===== src/rtl/regbank_arb_pkg.sv =====
// Shared types and helpers for the two-master register-bank Wishbone arbiter.
package regbank_arb_pkg;

    typedef enum logic [1:0] {
        StIdle = 2'd0,
        StOwn0 = 2'd1,
        StOwn1 = 2'd2
    } arb_state_e;

    localparam logic OwnerM0 = 1'b0;
    localparam logic OwnerM1 = 1'b1;

    // Counter must hold TIMEOUT-1; keep at least one bit for tiny timeouts.
    function automatic int unsigned cnt_width(input int unsigned timeout);
        return (timeout <= 2) ? 1 : $clog2(timeout);
    endfunction

endpackage


===== src/rtl/wb_arb_watchdog.sv =====
// Cycle counter for an owned transaction; flags expiry at TIMEOUT-1 owned cycles.
module wb_arb_watchdog
    import regbank_arb_pkg::*;
#(
    parameter int unsigned TIMEOUT = 255
) (
    input  logic clk,
    input  logic rst_n,
    input  logic clr,
    input  logic en,
    input  logic active,
    output logic expire
);

    localparam int unsigned CntW = cnt_width(TIMEOUT);
    localparam logic [CntW-1:0] CntMax = CntW'(TIMEOUT - 1);

    logic [CntW-1:0] cnt_q, cnt_d;

    always_comb begin
        cnt_d = cnt_q;
        if (clr) begin
            cnt_d = '0;
        end else if (en) begin
            cnt_d = cnt_q + 1'b1;
        end
    end

    always_ff @(posedge clk or negedge rst_n) begin
        if (!rst_n) begin
            cnt_q <= '0;
        end else begin
            cnt_q <= cnt_d;
        end
    end

    assign expire = active & (cnt_q == CntMax);

endmodule


===== src/rtl/regbank_wb_arbiter2.sv =====
// Round-robin arbiter sharing one pipelined Wishbone register-bank slave between two masters,
// with a watchdog that forces err on transactions the slave never answers.
module regbank_wb_arbiter2
    import regbank_arb_pkg::*;
#(
    parameter int unsigned ADDR_W  = 4,
    parameter int unsigned TIMEOUT = 255
) (
    input  logic              clk_i,
    input  logic              rst_n_i,
    input  logic              m0_cyc_i,
    input  logic              m0_stb_i,
    input  logic              m0_we_i,
    input  logic [ADDR_W+1:2] m0_adr_i,
    input  logic [3:0]        m0_sel_i,
    input  logic [31:0]       m0_dat_i,
    output logic              m0_ack_o,
    output logic              m0_err_o,
    output logic              m0_rty_o,
    output logic              m0_stall_o,
    output logic [31:0]       m0_dat_o,
    input  logic              m1_cyc_i,
    input  logic              m1_stb_i,
    input  logic              m1_we_i,
    input  logic [ADDR_W+1:2] m1_adr_i,
    input  logic [3:0]        m1_sel_i,
    input  logic [31:0]       m1_dat_i,
    output logic              m1_ack_o,
    output logic              m1_err_o,
    output logic              m1_rty_o,
    output logic              m1_stall_o,
    output logic [31:0]       m1_dat_o,
    output logic              s_cyc_o,
    output logic              s_stb_o,
    output logic              s_we_o,
    output logic [ADDR_W+1:2] s_adr_o,
    output logic [3:0]        s_sel_o,
    output logic [31:0]       s_dat_o,
    input  logic              s_ack_i,
    input  logic              s_err_i,
    input  logic              s_rty_i,
    input  logic              s_stall_i,
    input  logic [31:0]       s_dat_i
);

    arb_state_e state_q, state_d;
    logic       last_grant_q, last_grant_d;

    logic req0, req1, own0, own1, owning, owner;
    logic owner_cyc, other_req, resp, expire, force_err, release_bus, abort;

    assign req0      = m0_cyc_i & m0_stb_i;
    assign req1      = m1_cyc_i & m1_stb_i;
    assign own0      = (state_q == StOwn0);
    assign own1      = (state_q == StOwn1);
    assign owning    = own0 | own1;
    assign owner     = own1 ? OwnerM1 : OwnerM0;
    assign owner_cyc = own1 ? m1_cyc_i : m0_cyc_i;
    assign other_req = own1 ? req0 : req1;

    // Responses only count while a master owns the bus; late ones in idle are dropped.
    assign resp        = owning & (s_ack_i | s_err_i | s_rty_i);
    assign force_err   = expire & ~resp;
    assign release_bus = resp | force_err;
    assign abort       = owning & ~owner_cyc;

    wb_arb_watchdog #(
        .TIMEOUT(TIMEOUT)
    ) u_watchdog (
        .clk    (clk_i),
        .rst_n  (rst_n_i),
        .clr    (~owning | release_bus | abort),
        .en     (owning & ~resp),
        .active (owning),
        .expire (expire)
    );

    always_comb begin
        state_d      = state_q;
        last_grant_d = last_grant_q;
        case (state_q)
            StIdle: begin
                if (last_grant_q == OwnerM1) begin
                    if (req0)      state_d = StOwn0;
                    else if (req1) state_d = StOwn1;
                end else begin
                    if (req1)      state_d = StOwn1;
                    else if (req0) state_d = StOwn0;
                end
            end
            StOwn0, StOwn1: begin
                if (release_bus) begin
                    last_grant_d = owner;
                    // Direct handover avoids an idle bubble when the other master waits.
                    if (other_req) state_d = own1 ? StOwn0 : StOwn1;
                    else           state_d = StIdle;
                end else if (abort) begin
                    last_grant_d = owner;
                    state_d      = StIdle;
                end
            end
            default: state_d = StIdle;
        endcase
    end

    always_ff @(posedge clk_i or negedge rst_n_i) begin
        if (!rst_n_i) begin
            state_q      <= StIdle;
            last_grant_q <= OwnerM1;
        end else begin
            state_q      <= state_d;
            last_grant_q <= last_grant_d;
        end
    end

    always_comb begin
        s_cyc_o    = 1'b0;
        s_stb_o    = 1'b0;
        s_we_o     = 1'b0;
        s_adr_o    = '0;
        s_sel_o    = '0;
        s_dat_o    = '0;
        m0_stall_o = req0;
        m1_stall_o = req1;
        m0_ack_o   = 1'b0;
        m0_err_o   = 1'b0;
        m0_rty_o   = 1'b0;
        m1_ack_o   = 1'b0;
        m1_err_o   = 1'b0;
        m1_rty_o   = 1'b0;
        if (owning) begin
            s_cyc_o = owner_cyc & ~force_err;
            s_stb_o = (own1 ? m1_stb_i : m0_stb_i) & owner_cyc & ~force_err;
            s_we_o  = own1 ? m1_we_i  : m0_we_i;
            s_adr_o = own1 ? m1_adr_i : m0_adr_i;
            s_sel_o = own1 ? m1_sel_i : m0_sel_i;
            s_dat_o = own1 ? m1_dat_i : m0_dat_i;
        end
        if (own0) begin
            m0_stall_o = s_stall_i;
            m0_ack_o   = s_ack_i;
            m0_err_o   = s_err_i | force_err;
            m0_rty_o   = s_rty_i;
        end
        if (own1) begin
            m1_stall_o = s_stall_i;
            m1_ack_o   = s_ack_i;
            m1_err_o   = s_err_i | force_err;
            m1_rty_o   = s_rty_i;
        end
    end

    assign m0_dat_o = s_dat_i;
    assign m1_dat_o = s_dat_i;

endmodule


===== config.mk =====
export PLATFORM = asap7
export DESIGN_NAME = regbank_wb_arbiter2
export DESIGN_NICKNAME = d
export VERILOG_FILES = /design/src/rtl/regbank_arb_pkg.sv /design/src/rtl/wb_arb_watchdog.sv /design/src/rtl/regbank_wb_arbiter2.sv
export SDC_FILE = /design/constraint.sdc
export NUM_CORES = 1
export LEC_CHECK = 0
export ABC_AREA = 0
export BUFFER_PORTS_ARGS = -buffer_cell BUFx2_ASAP7_75t_R
export CELL_PAD_IN_SITES_DETAIL_PLACEMENT = 1
export CELL_PAD_IN_SITES_GLOBAL_PLACEMENT = 1
export CORE_ASPECT_RATIO = 0.75
export CORE_MARGIN = 1
export CORE_UTILIZATION = 24
export CORNER = WC
export DETAILED_ROUTE_END_ITERATION = 7
export HOLD_SLACK_MARGIN = 8.0
export PLACE_DENSITY = 0.9
export SYNTH_ARGS = -nofsm -noshare
export SYNTH_HDL_FRONTEND = slang
export SYNTH_HIERARCHICAL = 1
export SYNTH_MINIMUM_KEEP_SIZE = 0
export SYNTH_SLANG_ARGS = --single-unit
export TNS_END_PERCENT = 1

===== constraint.sdc =====
# times in ps, capacitances in fF
create_clock -name clk_i -period 1590 [get_ports clk_i]
set_clock_uncertainty 10 [all_clocks]
set_input_delay 0 -clock clk_i [delete_from_list [all_inputs] [get_ports clk_i]]
set_output_delay 0 -clock clk_i [all_outputs]
set_load 1 [all_outputs]

==> results.toml, run 1 <==
[sta]
drv_slew = 0
period_needed_ps = 657
hold_violations = 0
tightest_slew_ps = 182
setup_violations = 0
max_freq_ghz = 1.52
fin_setup_tns_ps = 0
rsz0062_at_grt = "false"
slew_headroom = 0.433
period_share = 0.413

[pwr]
switchingPower_uw = 23.1
peakVddDrop_mv = 0.304
comb_power_share = 0.778
power.density_nw_per_um2 = 1620
seqPwrFrac = 0.128
power.leakage_uw = 0.383
netSwitchingFraction = 0.422
power_frac_clock = 0.094
cellInternalPower_uw = 31.3

[synth]
yosys.area.top_type = "AO22x1"
synthDistinctLibCells = 28
syn_inst = 213
synth_compound_area_frac = 0.329
synth_comb_area_leader = "compound AO/OA/AOI/OAI gates"
async_reset_ff_frac = 1.00
synth-seq-cells = 11
synthesis.area_sq_um = 23.6
synth_top_area_share = 0.233
yosys.area_share.simple = 0.201
synth_most_common_cell = "BUFx2"
synth_area_leaders = "AO22x1 23%, BUFx2 22%, DFFASRHQNx1 18%"
synth_common_cells = "72 x BUFx2, 42 x AO22x1, 13 x AND3x1"
synthXorXnorAreaFrac = 0.0346
yosys.area_share.adder = 0
synth_ff_type = "DFFASRHQNx1"
yosysSeqAreaShare = 0.177
avgSynthCellArea_sq_um = 0.111
yosysWarningCount = 33

[place]
port-buffer-count = 142
place_inst = 351
hpwlAfterDp_um = 718
gp_congestion = 0.586

[layout]
num-fill-cells = 629
multi_input_area_sq_um = 13.3
antennaDiodeCount = 0
syn2layout_area_growth_pct = 43.2
drive_gt1_frac = 0.630
nNetsFinal = 457
layout.cells.non_filler = 394
regArea_sq_um = 4.17

[cts]
clock_path_buffers = 2
cts.htree.levels = 1
cts_sinks = 11
path_clk_slew_ps = 22
numCtsBuffers = 3
cts_root_buffer = "BUFx4"
cts_setup_buffers = 0
cts_tree = "done"
clk_latency_ps = 68

[die]
die_h_um = 10.6
initial_core_util = 0.248
rows = 31
io_pins = 239
dieWidth_um = 13.5
dieArea_sq_um = 142
fp.coreArea_sq_um = 95.4

[grt]
track_usage = 0.0757
grt_first_pass_wirelength_um = 1360
overflow = 0
grt_pass1_vias = 2683
grt_max_degree = 45

[drt]
drc = 0
wire_per_inst_um = 2.41
detailroute.via_count = 2556
drtIter0Drc = 57
drt_wl_total_um = 949
m3_length_um = 383
wl_m2_um = 300
wl_m4_um = 128
firstDrtPassIters = 4
viasPerCell = 6.49
ant_nets = 0

[setup_path]
cp-start-kind = "register"
critical_path_class = "register to register"
cp-end-kind = "register"
crit_fanout = 14
worstPathArrival_ps = 687
worstPathRequired_ps = 1620

[flow_run]
maxCapViolations = 0

[min_path]
hp-class = "input port to register"

[status]
status = "finished, final reports clean"
-- final timing paths --
check	start	to	slack, ps	depth (start not counted)
setup reg to reg	state_q[0]$_DFFE_PN0P_	u_watchdog/cnt_q[6]$_DFFE_PN0P_	933	8
setup / recovery	state_q[0]$_DFFE_PN0P_	u_watchdog/cnt_q[6]$_DFFE_PN0P_	933	8
hold reg to reg	u_watchdog/cnt_q[2]$_DFFE_PN0P_	u_watchdog/cnt_q[2]$_DFFE_PN0P_	101	2
min in group asynchronous	rst_n_i	u_watchdog/cnt_q[1]$_DFFE_PN0P_	14	5
hold / removal	m0_cyc_i	state_q[0]$_DFFE_PN0P_	9	4
max in group asynchronous	rst_n_i	last_grant_q$_DFFE_PN1P_	1503	5
-- routing by layer --
metal / share of wire / global-route usage
M2: 0.32 / 0.143
M3: 0.40 / 0.136
M4: 0.13 / 0.0463
M5: 0.14 / 0.0507
M6: 0 / 0
M7: 0 / 0
-- power by group through the flow --
stage,Sequential (uW),Clock [uW],Combinational [uW]
5_1_grt,7.10,5.39,45.2
6_report,7.04,5.14,42.6
3_3_place_gp,7.02,0,40.4
2_1_floorplan,5.93,0,28.5
3_5_place_dp,7.12,0,40.9
4_1_cts,7.03,5.18,43.1
-- timing repair --
action,in CTS,in global routing
hold buffers,39,0
endpoints found under the hold margin,78,0
resized for setup,0,0
setup endpoints to repair,0,0
-- flip-flops by register name, summed over array words and instances (netlist names) --
register          flops
last_grant_q          1
state_q               2
u_watchdog/cnt_q      8
-- logic make-up after synthesis --
| family | Yosys count |
|---|---|
| buffers and inverters | 85 |
| xor gates and xnor gates | 5 |
| other | 2 |
| and+or+nand+nor | 51 |
| AOI/OAI and AO/OA | 59 |
| DFF | 11 |
-- layout make-up --
class,instances,area share
flip-flops and latches,11,0.123
repair buffers,181,0.390
multi-input cells,115,0.394
tie cells,11,0.0142
inverters,10,0.0138
well taps,62,0.0535
clock buffers,4,0.0112
-- critical path: stages (launching register included) --
cell and delay, ps:
DFFASRHQNx1 150, XOR2x2 83, AND4x1 75, OR4x1 50, AO21x1 51, NOR2x1 39, OR5x1 85, XOR2x2 57
AND2x4 26
-- per-stage QoR --
stage / hold WS, ps / utilization / area (sq um) / setup WS [ps] / total power [uW]
final: 9.37 / 0.355 / 33.8 / 933 / 54.8
after global routing: 9.24 / 0.355 / 33.8 / 917 / 57.7
after CTS: 8.15 / 0.355 / 33.8 / 934 / 55.3
after detailed placement: -9.97 / 0.321 / 30.6 / 939 / 48.0
after global placement: -9.97 / 0.321 / 30.6 / 960 / 47.4
after floorplan: -52.8 / - / 24.0 / 1011 / 34.4
-- placed cells by master (no fill, tap or decap) --
cell type,instances
BUFx4,3
TIEHIx1,11
OA211x2,3
INVx3,1
OA31x2,2
AND3x1,13
AND2x2,9
OR5x1,1
DFFASRHQNx1,11
XNOR2x1,1
NOR2x1,2
INVx1,9
AO22x1,42
OAI21x1,1
NOR3x1,1
OR3x1,9
XOR2x2,4
OR2x2,1
AO21x1,7
AOI21x1,1
BUFx2,182
AO31x2,2
NAND2x1,6
AND2x4,1
AO22x2,1
AND4x1,5
OR4x1,3
Note: power is estimated with default switching activity, not from simulation.
==> run 2: changes to the inputs <==
ABC_AREA = 1   (was 0)
CORE_UTILIZATION = 21   (was 24)
PLACE_DENSITY = 0.8   (was 0.9)
clock period = 545 ps   (was 1590 ps; I/O delays follow)
==> results.toml, run 2 <==
[min_path]
min_path_cells = 6
hold_end = "state_q[0]$_DFFE_PN0P_"
hp-class = "input port to register"
hp-start = "s_err_i"

[setup_path]
rr_endpoint = "u_watchdog/cnt_q[4]$_DFFE_PN0P_"
rrSetupSlack_ps = 34
rr_worst_depth = 10
slowest_delay_ps = 109
critical-path-slowest-cell = "DFFASRHQNx1"
critical_path_class = "register to register"
cp-start-kind = "register"
cp_common_cell = "NAND2x2"
rr_startpoint = "u_watchdog/cnt_q[4]$_DFFE_PN0P_"
worstPathArrival_ps = 543
cp-end-kind = "register"
crit_fanout = 6
crit_chain = "OR2x6, NOR2x1, AND4x1, AOI21x1, NAND2x2, INVx4, NAND2x2, NAND3x2, NAND2x1, AND3x2"
worstPathRequired_ps = 577

[die]
die_h_um = 11.6
initial_core_util = 0.215
fp.coreArea_sq_um = 121
dieWidth_um = 14.9
io_pins = 239
dieArea_sq_um = 173
rows = 35

[synth]
async_reset_ff_frac = 1.00
syn_inst = 233
synthesis.area_sq_um = 26.0
avgSynthCellArea_sq_um = 0.112
synth_most_common_cell = "BUFx2"
synth_common_cells = "72 x BUFx2, 41 x AO22x1, 13 x INVx1, 13 x NAND2x1"
synth_top_area_share = 0.207
yosys.area.top_type = "AO22x1"
synthDistinctLibCells = 31
synth_area_leaders = "AO22x1 21%, BUFx2 20%, DFFASRHQNx1 16%"
synth-seq-cells = 11
yosysSeqAreaShare = 0.160
synth_ff_type = "DFFASRHQNx1"
yosysWarningCount = 33

[layout]
nNetsFinal = 483
antennaDiodeCount = 0
layout_commonest_cell = "BUFx2"
post-route-util = 0.305
multi_input_area_sq_um = 15.4
regArea_sq_um = 4.17
num-fill-cells = 767
drive_gt1_frac = 0.595
final_cell_mix = "184 x BUFx2, 41 x AO22x1, 13 x INVx1"
syn2layout_area_growth_pct = 41.8
regMostFlops = "u_watchdog/cnt_q"
reg_top3 = "u_watchdog/cnt_q: 8 flops, state_q: 2 flops, last_grant_q: 1 flops"
final_area_sq_um = 36.9
largest_reg_flops = 8

[grt]
grt_pass1_vias = 2950
grt_max_degree = 45
overflow = 0
grt_first_pass_wirelength_um = 1500
track_usage = 0.0683

[sta]
period_share = 0.938
rsz0062_at_grt = "false"
period_needed_ps = 511
max_freq_ghz = 1.96
setup_violations = 0
slew_headroom = 0.585
drv_slew = 0
fin_setup_tns_ps = 0
hold_violations = 0
tightest_slew_ps = 133

[pwr]
peakVddDrop_mv = 1.09
power.leakage_uw = 0.406
power.density_nw_per_um2 = 5230

[drt]
drtIter0Drc = 64
wire_per_inst_um = 2.37
ant_nets = 0
detailroute.via_count = 2705
viasPerCell = 6.32
drt_wl_total_um = 1010
drc = 0
firstDrtPassIters = 3

[cts]
cts.htree.levels = 1
cts_setup_buffers = 0
numCtsBuffers = 3
cts_tree = "done"
cts_root_buffer = "BUFx4"
cts_sinks = 11
clk_latency_ps = 69
clock_path_buffers = 2
path_clk_slew_ps = 22

[flow_run]
maxCapViolations = 0

[place]
port-buffer-count = 142
gp_congestion = 0.568
placed_area_sq_um = 33.7
hpwlAfterDp_um = 826

[status]
status = "finished, final reports clean"
run 2: cell count changes in the layout (fill, tap and decap cells not counted), moves of 4 or more:
cell     previous run  this run
AND2x2              9         2
NOR2x1              2         9
NOR2x2              0         4
INVx1               9        13
AND3x1             13         9
NAND2x2             0         5
AOI21x1             1        11
OR3x1               9         2
AND4x1              5         1
NAND2x1             6        12
OAI21x1             1        11
run 2: metal layers:
layer	part of all wire	up-vias	routed length [um]	global-route usage
M1	-	980	-	-
M2	0.29	1239	294	0.121
M3	0.41	265	411	0.124
M4	0.12	221	120	0.0366
M5	0.18	0	187	0.0595
M6	0	0	0	0
M7	0	-	0	0
run 2: worst max-delay path: cells and delay by family, from the launching register on:
kind / cells / cell delay (ps)
AOI/OAI and AO/OA: 1 / 29
buffers and inverters: 1 / 25
DFF: 1 / 109
and+or+nand+nor: 8 / 309
run 2: metrics by stage:
step           hold WS [ps]  std cells  setup WS, ps  total power (uW)
2_1_floorplan         -52.8        242         0.209               127
3_3_place_gp          -9.97        386          35.2               172
3_5_place_dp          -9.97        386          11.7               174
4_1_cts                9.19        428          12.8               196
5_1_grt                14.1        428          11.3               206
6_report               9.96        428          33.7               193
run 2: how the worst max path moves through the flow:
stage                                               start                              end  slack, ps  depth (start not counted)
after floorplan                    state_q[1]$_DFFE_PN0P_  u_watchdog/cnt_q[4]$_DFFE_PN0P_        0.2                         10
after global placement    u_watchdog/cnt_q[4]$_DFFE_PN0P_  u_watchdog/cnt_q[4]$_DFFE_PN0P_         35                         10
after detailed placement  u_watchdog/cnt_q[4]$_DFFE_PN0P_  u_watchdog/cnt_q[4]$_DFFE_PN0P_         12                         10
after CTS                 u_watchdog/cnt_q[4]$_DFFE_PN0P_  u_watchdog/cnt_q[4]$_DFFE_PN0P_         13                         10
after global routing               state_q[1]$_DFFE_PN0P_                       s_dat_o[8]         11                          7
final                     u_watchdog/cnt_q[4]$_DFFE_PN0P_  u_watchdog/cnt_q[4]$_DFFE_PN0P_         34                         10
run 2: cell families after synthesis:
family | Yosys count | synth area share
flip-flops | 11 | 0.160
XOR/XNOR | 2 | 0.0123
buffers and inverters | 91 | 0.248
AND/OR/NAND/NOR | 54 | 0.233
other | 2 | 0.00336
AO/OA/AOI/OAI | 73 | 0.343
run 2: area by class of cell:
class                   instances  share of cell area
multi-input cells             129               0.417
repair buffers                186               0.368
flip-flops and latches         11               0.113
well taps                      70              0.0553
inverters                      17              0.0233
tie cells                      11              0.0130
clock buffers                   4              0.0103
run 2: report_power, final:
group          internal (uW)  total (uW)  switching (uW)
clock                   9.10        15.2            6.11
combinational           74.7         160            85.2
sequential              15.4        17.7            2.24
total                   99.2         193            93.5
run 2: timing repair:
item	CTS	global route
endpoints found under the hold margin	77	0
hold buffers	38	0
setup endpoints to repair	0	1
gates resized for setup	0	1
==> run 3: changes to the inputs <==
ABC_AREA = default   (was 1)
CORE_UTILIZATION = 20   (was 21)
CTS_BUF_LIST = BUFx8_ASAP7_75t_R   (was default)
PLACE_DENSITY = 0.81   (was 0.8)
==> results.toml, run 3 (synthesis gave the netlist of run 1 again) <==
[status]
status = "finished, final reports clean"

[die]
rows = 34
initial_core_util = 0.206
dieWidth_um = 14.5
die_h_um = 11.4
dieArea_sq_um = 166
io_pins = 239
fp.coreArea_sq_um = 115

[cts]
cts_root_buffer = "BUFx8"
path_clk_slew_ps = 17
cts_tree = "done"
numCtsBuffers = 3
cts_setup_buffers = 0
clock_path_buffers = 2
cts.htree.levels = 1
clk_latency_ps = 60
cts_sinks = 11

[sta]
whs_ps = 11.8
period_share = 0.962
period_needed_ps = 524
drv_slew = 0
max_freq_ghz = 1.91
rsz0062_at_grt = "false"
hold_violations = 0
fin_setup_tns_ps = 0
fin_ws_ps = 20.9
setup_violations = 0
tightest_slew_ps = 188
slew_headroom = 0.412

[pwr]
switchingPower_uw = 68.8
comb_power_share = 0.772
peakVddDrop_mv = 0.940
power.density_nw_per_um2 = 4790
seqPwrFrac = 0.100
power.leakage_uw = 0.411
power_uw = 168
netSwitchingFraction = 0.408
cellInternalPower_uw = 99.2
power_frac_clock = 0.128

[place]
port-buffer-count = 142
dp_slack_ps = 10.6
hpwlAfterDp_um = 699
gp_congestion = 0.554

[layout]
reg_top3 = "u_watchdog/cnt_q: 8 flops, state_q: 2 flops, last_grant_q: 1 flops"
multi_input_area_sq_um = 13.5
final_cell_mix = "191 x BUFx2, 42 x AO22x1, 13 x AND3x1"
regMostFlops = "u_watchdog/cnt_q"
num-fill-cells = 722
drive_gt1_frac = 0.647
regArea_sq_um = 4.17
layout_commonest_cell = "BUFx2"
largest_reg_flops = 8
post-route-util = 0.307
antennaDiodeCount = 0
syn2layout_area_growth_pct = 48.9
nNetsFinal = 468

[drt]
wire_per_inst_um = 2.24
drc = 0
firstDrtPassIters = 3
viasPerCell = 6.36
wl_m4_um = 128
ant_nets = 0
wl_m2_um = 307
m3_length_um = 361
drtIter0Drc = 73
detailroute.via_count = 2613
drt_wl_total_um = 920

[grt]
overflow = 0
grt_max_degree = 45
track_usage = 0.0649
grt_pass1_vias = 2788
grt_first_pass_wirelength_um = 1390

[setup_path]
cp-end-kind = "register"
cp-start-kind = "register"
crit_buf_inv = 0
critical_path_class = "register to register"
worstPathRequired_ps = 567
crit_chain = "OR3x1, NOR2x1, AND4x2, OR4x1, AO21x2, NOR2x2, OR5x1, XOR2x2, AND2x4"
crit_family = "simple AND/OR/NAND/NOR gates"
slowest_delay_ps = 97
worstPathArrival_ps = 546
critical-path-slowest-cell = "DFFASRHQNx1"
crit_fanout = 3

[flow_run]
maxCapViolations = 0

[min_path]
hp-class = "input port to register"
-- run 3: cell count changes in the layout (fill, tap and decap cells not counted), moves of 7 or more --
cell | previous run | this run
OAI21x1 | 11 | 1
BUFx2 | 184 | 191
OR3x1 | 2 | 9
NOR2x1 | 9 | 1
AOI21x1 | 11 | 1
-- run 3: metrics by stage --
stage	area, sq um	cells
after floorplan	24.1	222
after global placement	31.7	369
after detailed placement	31.7	369
after CTS	35.1	411
after global routing	35.1	411
final	35.1	411
-- run 3: area by class of cell --
cell class,instances,share of cell area
inverters,10,0.0133
flip-flops and latches,11,0.119
multi-input cells,115,0.383
tie cells,11,0.0137
clock inverters,1,0.00124
repair buffers,192,0.399
well taps,68,0.0564
clock buffers,3,0.0149
-- run 3: power groups by stage --
stage	logic (uW)	registers, uW	clock network (uW)
floorplan	82.8	17.2	0
finish	130	16.9	21.5
CTS	131	16.9	21.7
detailed placement	125	17.1	0
global route	138	17.2	22.3
global placement	123	17.1	0
-- run 3: what timing repair did --
action,in CTS,in global routing
endpoints found under the hold margin,78,0
endpoints found under the setup margin,0,4
hold buffers,38,0
gates resized for setup,0,2
-- run 3: worst paths after layout --
check | start | end | slack, ps | cells past startpoint
worst max register to register | u_watchdog/cnt_q[6]$_DFFE_PN0P_ | u_watchdog/cnt_q[6]$_DFFE_PN0P_ | 21 | 9
min in group asynchronous | rst_n_i | u_watchdog/cnt_q[3]$_DFFE_PN0P_ | 28 | 5
worst min-delay path | m1_cyc_i | state_q[1]$_DFFE_PN0P_ | 12 | 4
worst max-delay path | u_watchdog/cnt_q[6]$_DFFE_PN0P_ | u_watchdog/cnt_q[6]$_DFFE_PN0P_ | 21 | 9
max in group asynchronous | rst_n_i | last_grant_q$_DFFE_PN1P_ | 445 | 5
worst min register to register | u_watchdog/cnt_q[5]$_DFFE_PN0P_ | u_watchdog/cnt_q[5]$_DFFE_PN0P_ | 117 | 3
-- run 3: tightest hold or removal path, delay by kind of cell --
| kind | cells | cell delay, ps |
|---|---|---|
| buffers and inverters | 2 | 58 |
| AND/OR/NAND/NOR | 1 | 26 |
| AO/OA/AOI/OAI | 1 | 19 |
-- run 3: layer usage --
| layer | vias up | global-route usage | share of wire |
|---|---|---|---|
| M4 | 158 | 0.0415 | 0.14 |
| M6 | 0 | 0 | 0 |
| M1 | 950 | - | - |
| M5 | 0 | 0.0443 | 0.13 |
| M3 | 277 | 0.115 | 0.39 |
| M7 | - | 0 | 0 |
| M2 | 1228 | 0.122 | 0.33 |
